<file path="src/rtl/noc_params.sv">
// Shared NoC router sizing and port naming used by the switch allocator.
package noc_params;

    localparam int PORT_NUM  = 5;
    localparam int VC_NUM    = 2;
    localparam int VC_SIZE   = $clog2(VC_NUM);
    localparam int PORT_SIZE = $clog2(PORT_NUM);

    typedef enum logic [PORT_SIZE-1:0] {
        LOCAL = 3'd0,
        NORTH = 3'd1,
        SOUTH = 3'd2,
        WEST  = 3'd3,
        EAST  = 3'd4
    } port_t;

endpackage

</file>
<file path="src/rtl/round_robin_arbiter.sv">
// Round-robin arbiter over N requesters; the search starts at the registered
// pointer, which moves past the winner only when the caller enables it.
module round_robin_arbiter #(
    parameter  int N  = 2,
    localparam int IW = (N > 1) ? $clog2(N) : 1
) (
    input  logic          clk,
    input  logic          rst,
    input  logic [N-1:0]  req_i,
    input  logic          adv_i,
    output logic          valid_o,
    output logic [IW-1:0] idx_o
);

    logic [IW-1:0] ptr_q;
    logic [IW-1:0] ptr_d;
    logic [IW-1:0] cand;
    logic          hit;
    logic [IW-1:0] sel;

    always_comb begin
        hit  = 1'b0;
        sel  = '0;
        cand = '0;
        for (int k = 0; k < N; k++) begin
            cand = IW'((int'(ptr_q) + k) % N);
            if (!hit && req_i[cand]) begin
                hit = 1'b1;
                sel = cand;
            end
        end
    end

    always_comb begin
        ptr_d = ptr_q;
        if (adv_i && hit) begin
            ptr_d = (sel == IW'(N - 1)) ? '0 : sel + 1'b1;
        end
    end

    always_ff @(posedge clk) begin
        if (rst) begin
            ptr_q <= '0;
        end else begin
            ptr_q <= ptr_d;
        end
    end

    assign valid_o = hit;
    assign idx_o   = sel;

endmodule

</file>
<file path="src/rtl/switch_allocator.sv">
// Two-stage separable switch allocator: per-input VC arbitration, then
// per-output input arbitration; grants are registered for one cycle of latency.
module switch_allocator
    import noc_params::*;
(
    input  logic                              clk,
    input  logic                              rst,
    input  logic [PORT_NUM-1:0][VC_NUM-1:0]   request_i,
    input  port_t                             out_port_i      [PORT_NUM][VC_NUM],
    input  logic [VC_SIZE-1:0]                downstream_vc_i [PORT_NUM][VC_NUM],
    input  logic [PORT_NUM-1:0][VC_NUM-1:0]   on_off_i,
    output logic [PORT_NUM-1:0]               valid_sel_o,
    output logic [VC_SIZE-1:0]                vc_sel_o        [PORT_NUM],
    output port_t                             xbar_sel_o      [PORT_NUM],
    output logic [PORT_NUM-1:0]               valid_flit_o
);

    logic [PORT_NUM-1:0][VC_NUM-1:0]   eligible;
    logic [PORT_NUM-1:0]               in_valid;
    logic [PORT_NUM-1:0]               in_won;
    logic [VC_SIZE-1:0]                in_idx    [PORT_NUM];
    port_t                             in_target [PORT_NUM];
    logic [PORT_NUM-1:0][PORT_NUM-1:0] out_req;
    logic [PORT_NUM-1:0]               out_valid;
    logic [PORT_SIZE-1:0]              out_idx   [PORT_NUM];

    logic [PORT_NUM-1:0]  valid_sel_q,  valid_sel_d;
    logic [PORT_NUM-1:0]  valid_flit_q, valid_flit_d;
    logic [VC_SIZE-1:0]   vc_sel_q   [PORT_NUM];
    logic [VC_SIZE-1:0]   vc_sel_d   [PORT_NUM];
    port_t                xbar_sel_q [PORT_NUM];
    port_t                xbar_sel_d [PORT_NUM];

    // A request is only eligible when the downstream VC it targets has space.
    always_comb begin
        eligible = '0;
        for (int i = 0; i < PORT_NUM; i++) begin
            for (int v = 0; v < VC_NUM; v++) begin
                if (request_i[i][v] && (int'(out_port_i[i][v]) < PORT_NUM)) begin
                    eligible[i][v] = on_off_i[out_port_i[i][v]][downstream_vc_i[i][v]];
                end
            end
        end
    end

    for (genvar g = 0; g < PORT_NUM; g++) begin : g_in_arb
        round_robin_arbiter #(.N(VC_NUM)) u_in_arb (
            .clk     (clk),
            .rst     (rst),
            .req_i   (eligible[g]),
            .adv_i   (in_won[g]),
            .valid_o (in_valid[g]),
            .idx_o   (in_idx[g])
        );
    end

    always_comb begin
        out_req = '0;
        for (int i = 0; i < PORT_NUM; i++) begin
            in_target[i] = out_port_i[i][in_idx[i]];
            for (int o = 0; o < PORT_NUM; o++) begin
                out_req[o][i] = in_valid[i] && (int'(in_target[i]) == o);
            end
        end
    end

    for (genvar g = 0; g < PORT_NUM; g++) begin : g_out_arb
        round_robin_arbiter #(.N(PORT_NUM)) u_out_arb (
            .clk     (clk),
            .rst     (rst),
            .req_i   (out_req[g]),
            .adv_i   (out_valid[g]),
            .valid_o (out_valid[g]),
            .idx_o   (out_idx[g])
        );
    end

    // Only inputs whose VC survived the output stage move their VC pointer.
    always_comb begin
        in_won = '0;
        for (int o = 0; o < PORT_NUM; o++) begin
            if (out_valid[o]) begin
                in_won[out_idx[o]] = 1'b1;
            end
        end
    end

    always_comb begin
        valid_sel_d  = in_won;
        valid_flit_d = out_valid;
        for (int i = 0; i < PORT_NUM; i++) begin
            vc_sel_d[i] = in_won[i] ? in_idx[i] : vc_sel_q[i];
        end
        for (int o = 0; o < PORT_NUM; o++) begin
            xbar_sel_d[o] = out_valid[o] ? port_t'(out_idx[o]) : xbar_sel_q[o];
        end
    end

    always_ff @(posedge clk) begin
        if (rst) begin
            valid_sel_q  <= '0;
            valid_flit_q <= '0;
            for (int i = 0; i < PORT_NUM; i++) begin
                vc_sel_q[i]   <= '0;
                xbar_sel_q[i] <= LOCAL;
            end
        end else begin
            valid_sel_q  <= valid_sel_d;
            valid_flit_q <= valid_flit_d;
            for (int i = 0; i < PORT_NUM; i++) begin
                vc_sel_q[i]   <= vc_sel_d[i];
                xbar_sel_q[i] <= xbar_sel_d[i];
            end
        end
    end

    assign valid_sel_o  = valid_sel_q;
    assign valid_flit_o = valid_flit_q;
    assign vc_sel_o     = vc_sel_q;
    assign xbar_sel_o   = xbar_sel_q;

endmodule

</file>
<file path="config.mk">
export PLATFORM = ihp-sg13g2
export DESIGN_NAME = switch_allocator
export DESIGN_NICKNAME = d
export VERILOG_FILES = /design/src/rtl/noc_params.sv /design/src/rtl/round_robin_arbiter.sv /design/src/rtl/switch_allocator.sv
export SDC_FILE = /design/constraint.sdc
export NUM_CORES = 1
export LEC_CHECK = 0
export ABC_CLOCK_PERIOD_IN_PS = 3350
export BUFFER_PORTS_ARGS = -buffer_cell sg13g2_buf_1
export CAP_MARGIN = 20
export CORE_ASPECT_RATIO = 1.4
export CORE_MARGIN = 20
export CORE_UTILIZATION = 50
export CTS_BUF_LIST = sg13g2_buf_2
export DETAILED_ROUTE_END_ITERATION = 6
export PLACE_DENSITY = 0.8
export SLEW_MARGIN = 10
export SYNTH_ARGS = -nofsm -noshare
export SYNTH_HDL_FRONTEND = slang
export SYNTH_SLANG_ARGS = --single-unit
</file>
<file path="constraint.sdc">
create_clock -name clk -period 3.35 [get_ports clk]
set_clock_uncertainty 0.1 [all_clocks]
set_input_delay 0.335 -clock clk [delete_from_list [all_inputs] [get_ports clk]]
set_output_delay 0.335 -clock clk [all_outputs]
set_load 0.1 [all_outputs]
</file>
==> results of run 1 <==
-- sequential cells by signal, summed over array words and instances, names as in the netlist --
signal / cells
g_out_arb.u_out_arb.ptr_q: 15
xbar_sel_o: 15
g_in_arb.u_in_arb.ptr_q: 5
valid_flit_o: 5
valid_sel_o: 5
vc_sel_o: 5
-- kinds of logic (layout without fill, tap and decap cells) --
group | after synthesis | count (layout) | synth area share (%)
AO/OA/AOI/OAI | 353 | 353 | 26.1
XOR/XNOR | 5 | 5 | 0.499
buffers and inverters | 161 | 280 | 10.1
flip-flops | 50 | 50 | 16.8
multiplexers | 54 | 54 | 7.57
other | 1 | 50 | 0.0499
AND/OR/NAND/NOR | 620 | 620 | 38.8
-- cell type report --
cell class / instances / share of cell area (%)
multi-input cells: 1032 / 68.8
flip-flops and latches: 50 / 15.9
repair buffers: 221 / 10.8
tie cells: 50 / 2.35
inverters: 44 / 1.55
clock buffers: 9 / 0.528
clock inverters: 6 / 0.211
-- routing by layer --
| layer | wire, um | up-vias |
|---|---|---|
| Metal1 | - | 4820 |
| Metal2 | 19000 | 4587 |
| Metal3 | 14800 | 776 |
| Metal4 | 5710 | 10 |
| Metal5 | 16 | - |
-- metrics by stage --
stage               hold slack (ns)  setup TNS (ns)  worst slack (ns)
floorplan                     0.218               0             0.503
global placement              0.175         -0.0877           -0.0463
detailed placement            0.181          -0.432            -0.114
CTS                           0.140               0             0.174
global route                  0.133               0            0.0194
finish                        0.170               0             0.179
-- final timing paths --
| check | start | end | slack [ns] | cells after the start |
|---|---|---|---|---|
| max reg2reg | g_out_arb[2].u_out_arb.ptr_q[0] | vc_sel_o[2] | 0.39 | 16 |
| min | rst | xbar_sel_o[0] | 0.17 | 2 |
| max | downstream_vc_i[3] | vc_sel_o[2] | 0.18 | 17 |
| min reg2reg | xbar_sel_o[13] | xbar_sel_o[13] | 0.20 | 2 |
-- cell usage after synthesis --
cell type / count / area, um^2
nand2_1: 128 / 929
nor2_1: 137 / 994
a21o_2: 1 / 14.5
a21oi_2: 5 / 72.6
or3_2: 1 / 14.5
nand3b_1: 29 / 368
mux4_1: 6 / 229
nand2b_1: 19 / 172
nor2_2: 5 / 54.4
nand2_2: 1 / 10.9
nand3_1: 63 / 572
o21ai_1: 108 / 980
and3_1: 27 / 343
tiehi: 1 / 7.26
a21o_1: 31 / 394
a22oi_1: 39 / 423
inv_1: 44 / 240
and3_2: 1 / 12.7
nor2b_1: 34 / 308
mux2_2: 1 / 20.0
or3_1: 9 / 114
dfrbpq_1: 50 / 2450
buf_16: 2 / 90.7
and4_1: 7 / 102
or4_1: 10 / 145
buf_2: 21 / 191
nand4_1: 16 / 174
buf_8: 11 / 259
or2_1: 29 / 263
xnor2_1: 3 / 43.5
nor2b_2: 4 / 50.8
buf_1: 70 / 508
mux2_1: 47 / 853
nor4_2: 6 / 131
nor3_1: 34 / 308
and2_1: 41 / 372
a21oi_1: 99 / 898
nor3_2: 1 / 16.3
xor2_1: 2 / 29.0
nor4_1: 18 / 196
buf_4: 13 / 189
a221oi_1: 70 / 1020
-- where the power goes --
| part | internal, uW | switching, uW |
|---|---|---|
| Clock | 58.9 | 129 |
| Sequential | 1110 | 115 |
| Combinational | 1230 | 2300 |
==> reports/summary.txt, run 1 <==
Drc violations = 0
Final Hold Vio Count = 0
Setup violators final = 0
Vias post-DR = 10193
Clock Pin Slew Worst Setup and Hold Paths = 0.07 ns
Avg Inst Size Synth = 11.7 um^2
Global Route Metal3 Usage = 15.2%
Initial DRC Count = 1038
Rel. slew slack = 82.4%
Num rows = 52
Most frequent cells in the layout = 211 x buf_1, 137 x nor2_1, 128 x nand2_1
Unrepaired setup endpoints after global routing = false
Gpl congestion = 0.598
Worst path max stage delay = 0.35 ns
DP Area = 0.0153 mm^2
Root Driver = buf_2
Pin count of the biggest net entering global routing = 9
Area of the multi-input gates = 0.0106 mm^2
Setup Fix Bufs, Post-CTS = 0
Placed instance count = 1391
Flops & latches, synth = 50
Worst vdd ir = 12.5 mV
Area grow syn2layout = 6.14%
Lkg Pwr = 0.839 uW
Most used cell, CP = buf_1
CTS H-tree lvls = 3
Filler cell count = 1764
Via density = 7.22
HP Class = in2reg
Clk buf depth = 2
Final Power = 4940 uW
Distinct cells, synth = 42
Remaining Overflow, GRT = 0
Post-CTS Resized = 0
Metal4 track demand over resource = 1.74%
Maximum clock rate = 0.315 GHz
Most common cell after layout, fill and taps aside = buf_1
Min Tclk post-route = 3.17 ns
Period utilization = 94.7%
Remaining antenna violation count after routing = 0
Critical path class = in2reg
Synth Instances = 1244
Worst Path Buf+Inv = 3
Routed length per placed instance = 28.0 um
Worst-path maximum fanout = 8
Max Cap Viol = 0
Die height = 242 um
Die ar. = 0.0446 mm^2
Busiest grt layer = Metal2
Post-synthesis sequential area ratio = 16.8%
Slew Viols, Final = 0
Crit-path cells = buf_1, mux4_1, nand2_1, nand4_1, a221oi_1, nor2_1, buf_1, nand2_1, nand4_1, nor2_1, a21o_1, and2_1, a221oi_1, nor4_2, buf_1, nand3_1, a21oi_1
First-pass GRT wire length = 61.5 mm
Worst EP required = 3.39 ns
Sum of net half-perimeters after detailed placement = 33.6 mm
TAP cells = 0
Least-Margin Pin Slew = 0.442 ns
Drt total wl = 39.5 mm
Share of post-route cells with drive strength above 1 = 3.19%
Ant. Diodes = 0
Chip Width = 184 um
TritonCTS Buffers = 9
Startpoint types = input pin
Final #Nets = 1470
Yosys Warn Count = 1
Slowest-stage cell, CP = a221oi_1
Initial Utilization = 51.4%
Sequential cell area = 0.00245 mm^2
Max-fanout violation count = 0
Pwr per Cell Area = 320 mW/mm^2
Initial antenna violation count = 0
Status = completed
Placeable core region = 0.0283 mm^2
GRT Util Overall = 11.8%
Top Family by Delay on Critical Path = simple AND/OR/NAND/NOR gates
Fin area = 0.0155 mm^2
Metal2 GRT Util = 32.5%
Final std cells w/o fill = 1412
Vias in the first global route = 9238
Core Util, Final = 54.6%
Io pins = 92
Mapped Area = 0.0146 mm^2
Sinks on Clock Net = 50
Worst-Skew Late Latency = 0.27 ns
Hold-fix buffers, CTS = 0
Detailed-router iteration count before antenna repair = 5
Critical Path End Type = register
Data arrival, critical path = 3.21 ns
TritonCTS clock tree = built
IO Port Bufs = 91
(Power assumes the default switching activity.)
==> run 2, diff against run 1 <==
--- a/config.mk
+++ b/config.mk
@@ -6,14 +6,14 @@
 export NUM_CORES = 1
 export LEC_CHECK = 0
 export ABC_CLOCK_PERIOD_IN_PS = 3350
-export BUFFER_PORTS_ARGS = -buffer_cell sg13g2_buf_1
 export CAP_MARGIN = 20
 export CORE_ASPECT_RATIO = 1.4
 export CORE_MARGIN = 20
 export CORE_UTILIZATION = 50
 export CTS_BUF_LIST = sg13g2_buf_2
 export DETAILED_ROUTE_END_ITERATION = 6
-export PLACE_DENSITY = 0.8
+export DONT_BUFFER_PORTS = 1
+export PLACE_DENSITY = 0.76
 export SLEW_MARGIN = 10
 export SYNTH_ARGS = -nofsm -noshare
 export SYNTH_HDL_FRONTEND = slang
==> run 2 against run 1 <==
Net effect: sequential cell count stayed put; wire length is 1.7% lower; first-iteration DRC count is 13% lower; maximum frequency is 4.3% higher; sequential power is 32% higher; via count is 5.2% lower; utilization is 3.7 points lower; critical path type unchanged; highest routed layer unchanged; global-route usage is 0.11 points lower; final area is 6.7% lower; critical endpoint is now g_in_arb[3].u_in_arb.ptr_q; hold slack worse by 0.15 ns; register-to-register slack better by 0.09 ns.
==> reports/summary.txt, run 2 (synthesis results as in run 1) <==
Critical Path End Type = register
First-pass GRT wire length = 60.4 mm
Slew Viols, Final = 0
Drc violations = 0
Least-Margin Pin Slew = 0.480 ns
Startpoint types = input pin
Sum of net half-perimeters after detailed placement = 32.6 mm
Final Power = 4820 uW
Die ar. = 0.0446 mm^2
Initial antenna violation count = 0
Io pins = 92
Setup Fix Bufs, Post-CTS = 0
Most common cell after layout, fill and taps aside = nor2_1
Routed length per placed instance = 30.5 um
Status = completed
Critical path class = in2reg
Initial Utilization = 51.4%
Internal power = 2320 uW
Chip Width = 184 um
Worst-Skew Late Latency = 0.25 ns
Max Cap Viol = 0
Placeable core region = 0.0283 mm^2
Combinational share of power = 62.7%
Data arrival, critical path = 3.10 ns
Remaining antenna violation count after routing = 0
Pre-CTS WS = 0.104 ns
TritonCTS clock tree = built
Pwr per Cell Area = 335 mW/mm^2
IO Port Bufs = 0
Area grow syn2layout = -1.01%
Sinks on Clock Net = 50
Final Hold Vio Count = 0
Worst vdd ir = 4.33 mV
Period utilization = 90.8%
Clk buf depth = 2
Vias post-DR = 9662
Max-fanout violation count = 0
Remaining Overflow, GRT = 0
Setup_tns = 0 ns
Via density = 7.58
Final hold slack = 0.0246 ns
HP Class = in2reg
Worst-path maximum fanout = 5
Num rows = 52
TritonCTS Buffers = 9
Clock Pin Slew Worst Setup and Hold Paths = 0.09 ns
Sw power = 2500 uW
Share of post-route cells with drive strength above 1 = 2.82%
Detailed-router iteration count before antenna repair = 5
Pin count of the biggest net entering global routing = 43
Die height = 242 um
Drt total wl = 38.9 mm
Sequential Power Share = 33.3%
Sw frac = 51.8%
TAP cells = 0
CTS H-tree lvls = 3
Worst setup margin = 0.310 ns
Metal3 WL = 14.5 mm
Gpl congestion = 0.559
Final #Nets = 1333
Worst EP required = 3.41 ns
Setup violators final = 0
Root Driver = buf_2
Lkg Pwr = 0.909 uW
Most frequent cells in the layout = 137 x nor2_1, 128 x nand2_1, 108 x o21ai_1
GRT Util Overall = 11.7%
Min Tclk post-route = 3.04 ns
Maximum clock rate = 0.329 GHz
Unrepaired setup endpoints after global routing = false
Initial DRC Count = 900
Vias in the first global route = 8812
Metal4 routed WL = 5.86 mm
Ant. Diodes = 0
Rel. slew slack = 80.9%
Clk pwr share = 4.0%
Metal2 wire length = 18.5 mm
==> run 2: layer usage <==
layer	vias to the layer above	GRT usage [%]	share of wire (%)
Metal5	-	0	0.080
Metal3	713	15.0	37
Metal1	4532	-	-
Metal2	4413	31.3	48
Metal4	4	2.74	15
==> run 2: worst paths after layout <==
kind                              startpoint                               to  slack (ns)  cells past startpoint
max                       downstream_vc_i[3]       g_in_arb[3].u_in_arb.ptr_q        0.31                     14
min                                      rst  g_out_arb[0].u_out_arb.ptr_q[0]        0.02                      1
max reg2reg       g_in_arb[0].u_in_arb.ptr_q       g_in_arb[3].u_in_arb.ptr_q        0.48                     14
min reg2reg  g_out_arb[4].u_out_arb.ptr_q[2]  g_out_arb[4].u_out_arb.ptr_q[2]        0.26                      2
==> run 2: metrics by stage <==
stage | utilization, % | area [um^2] | std cells
3_3_place_gp | 50.5 | 14300 | 1259
5_1_grt | 50.9 | 14400 | 1275
4_1_cts | 50.9 | 14400 | 1274
3_5_place_dp | 50.5 | 14300 | 1259
2_1_floorplan | - | 14900 | 1293
6_report | 50.9 | 14400 | 1275
==> run 2: cell type report <==
cell class,instances,area (um^2)
Multi-Input combinational cell,1032,10600
Sequential cell,50,2450
Clock inverter,6,32.7
Timing Repair Buffer,84,621
Tie cell,50,363
Clock buffer,9,81.6
Inverter,44,240
Fill cell,1748,13900
==> run 2: worst max-delay path, stage by stage <==
cell      delay [ns]
mux4_1          0.20
nand2_1         0.10
nand4_1         0.28
a221oi_1        0.34
nor2_1          0.20
a221oi_1        0.36
and2_1          0.21
a21oi_1         0.08
o21ai_1         0.19
nand2_1         0.23
a221oi_1        0.22
buf_1           0.14
nand3b_1        0.11
and3_1          0.11
==> run 2: power groups by stage <==
stage	clock network [uW]	logic, uW	registers (uW)
after detailed placement	0	2950	1630
final	193	3020	1610
after floorplan	0	2340	1530
after CTS	202	2970	1610
after global routing	224	3370	1630
after global placement	0	2910	1630
==> run 2: repair_timing <==
| action | in CTS | in global routing |
|---|---|---|
| resized for setup | 0 | 0 |
| hold buffers | 0 | 1 |
| hold endpoints to repair | 0 | 4 |
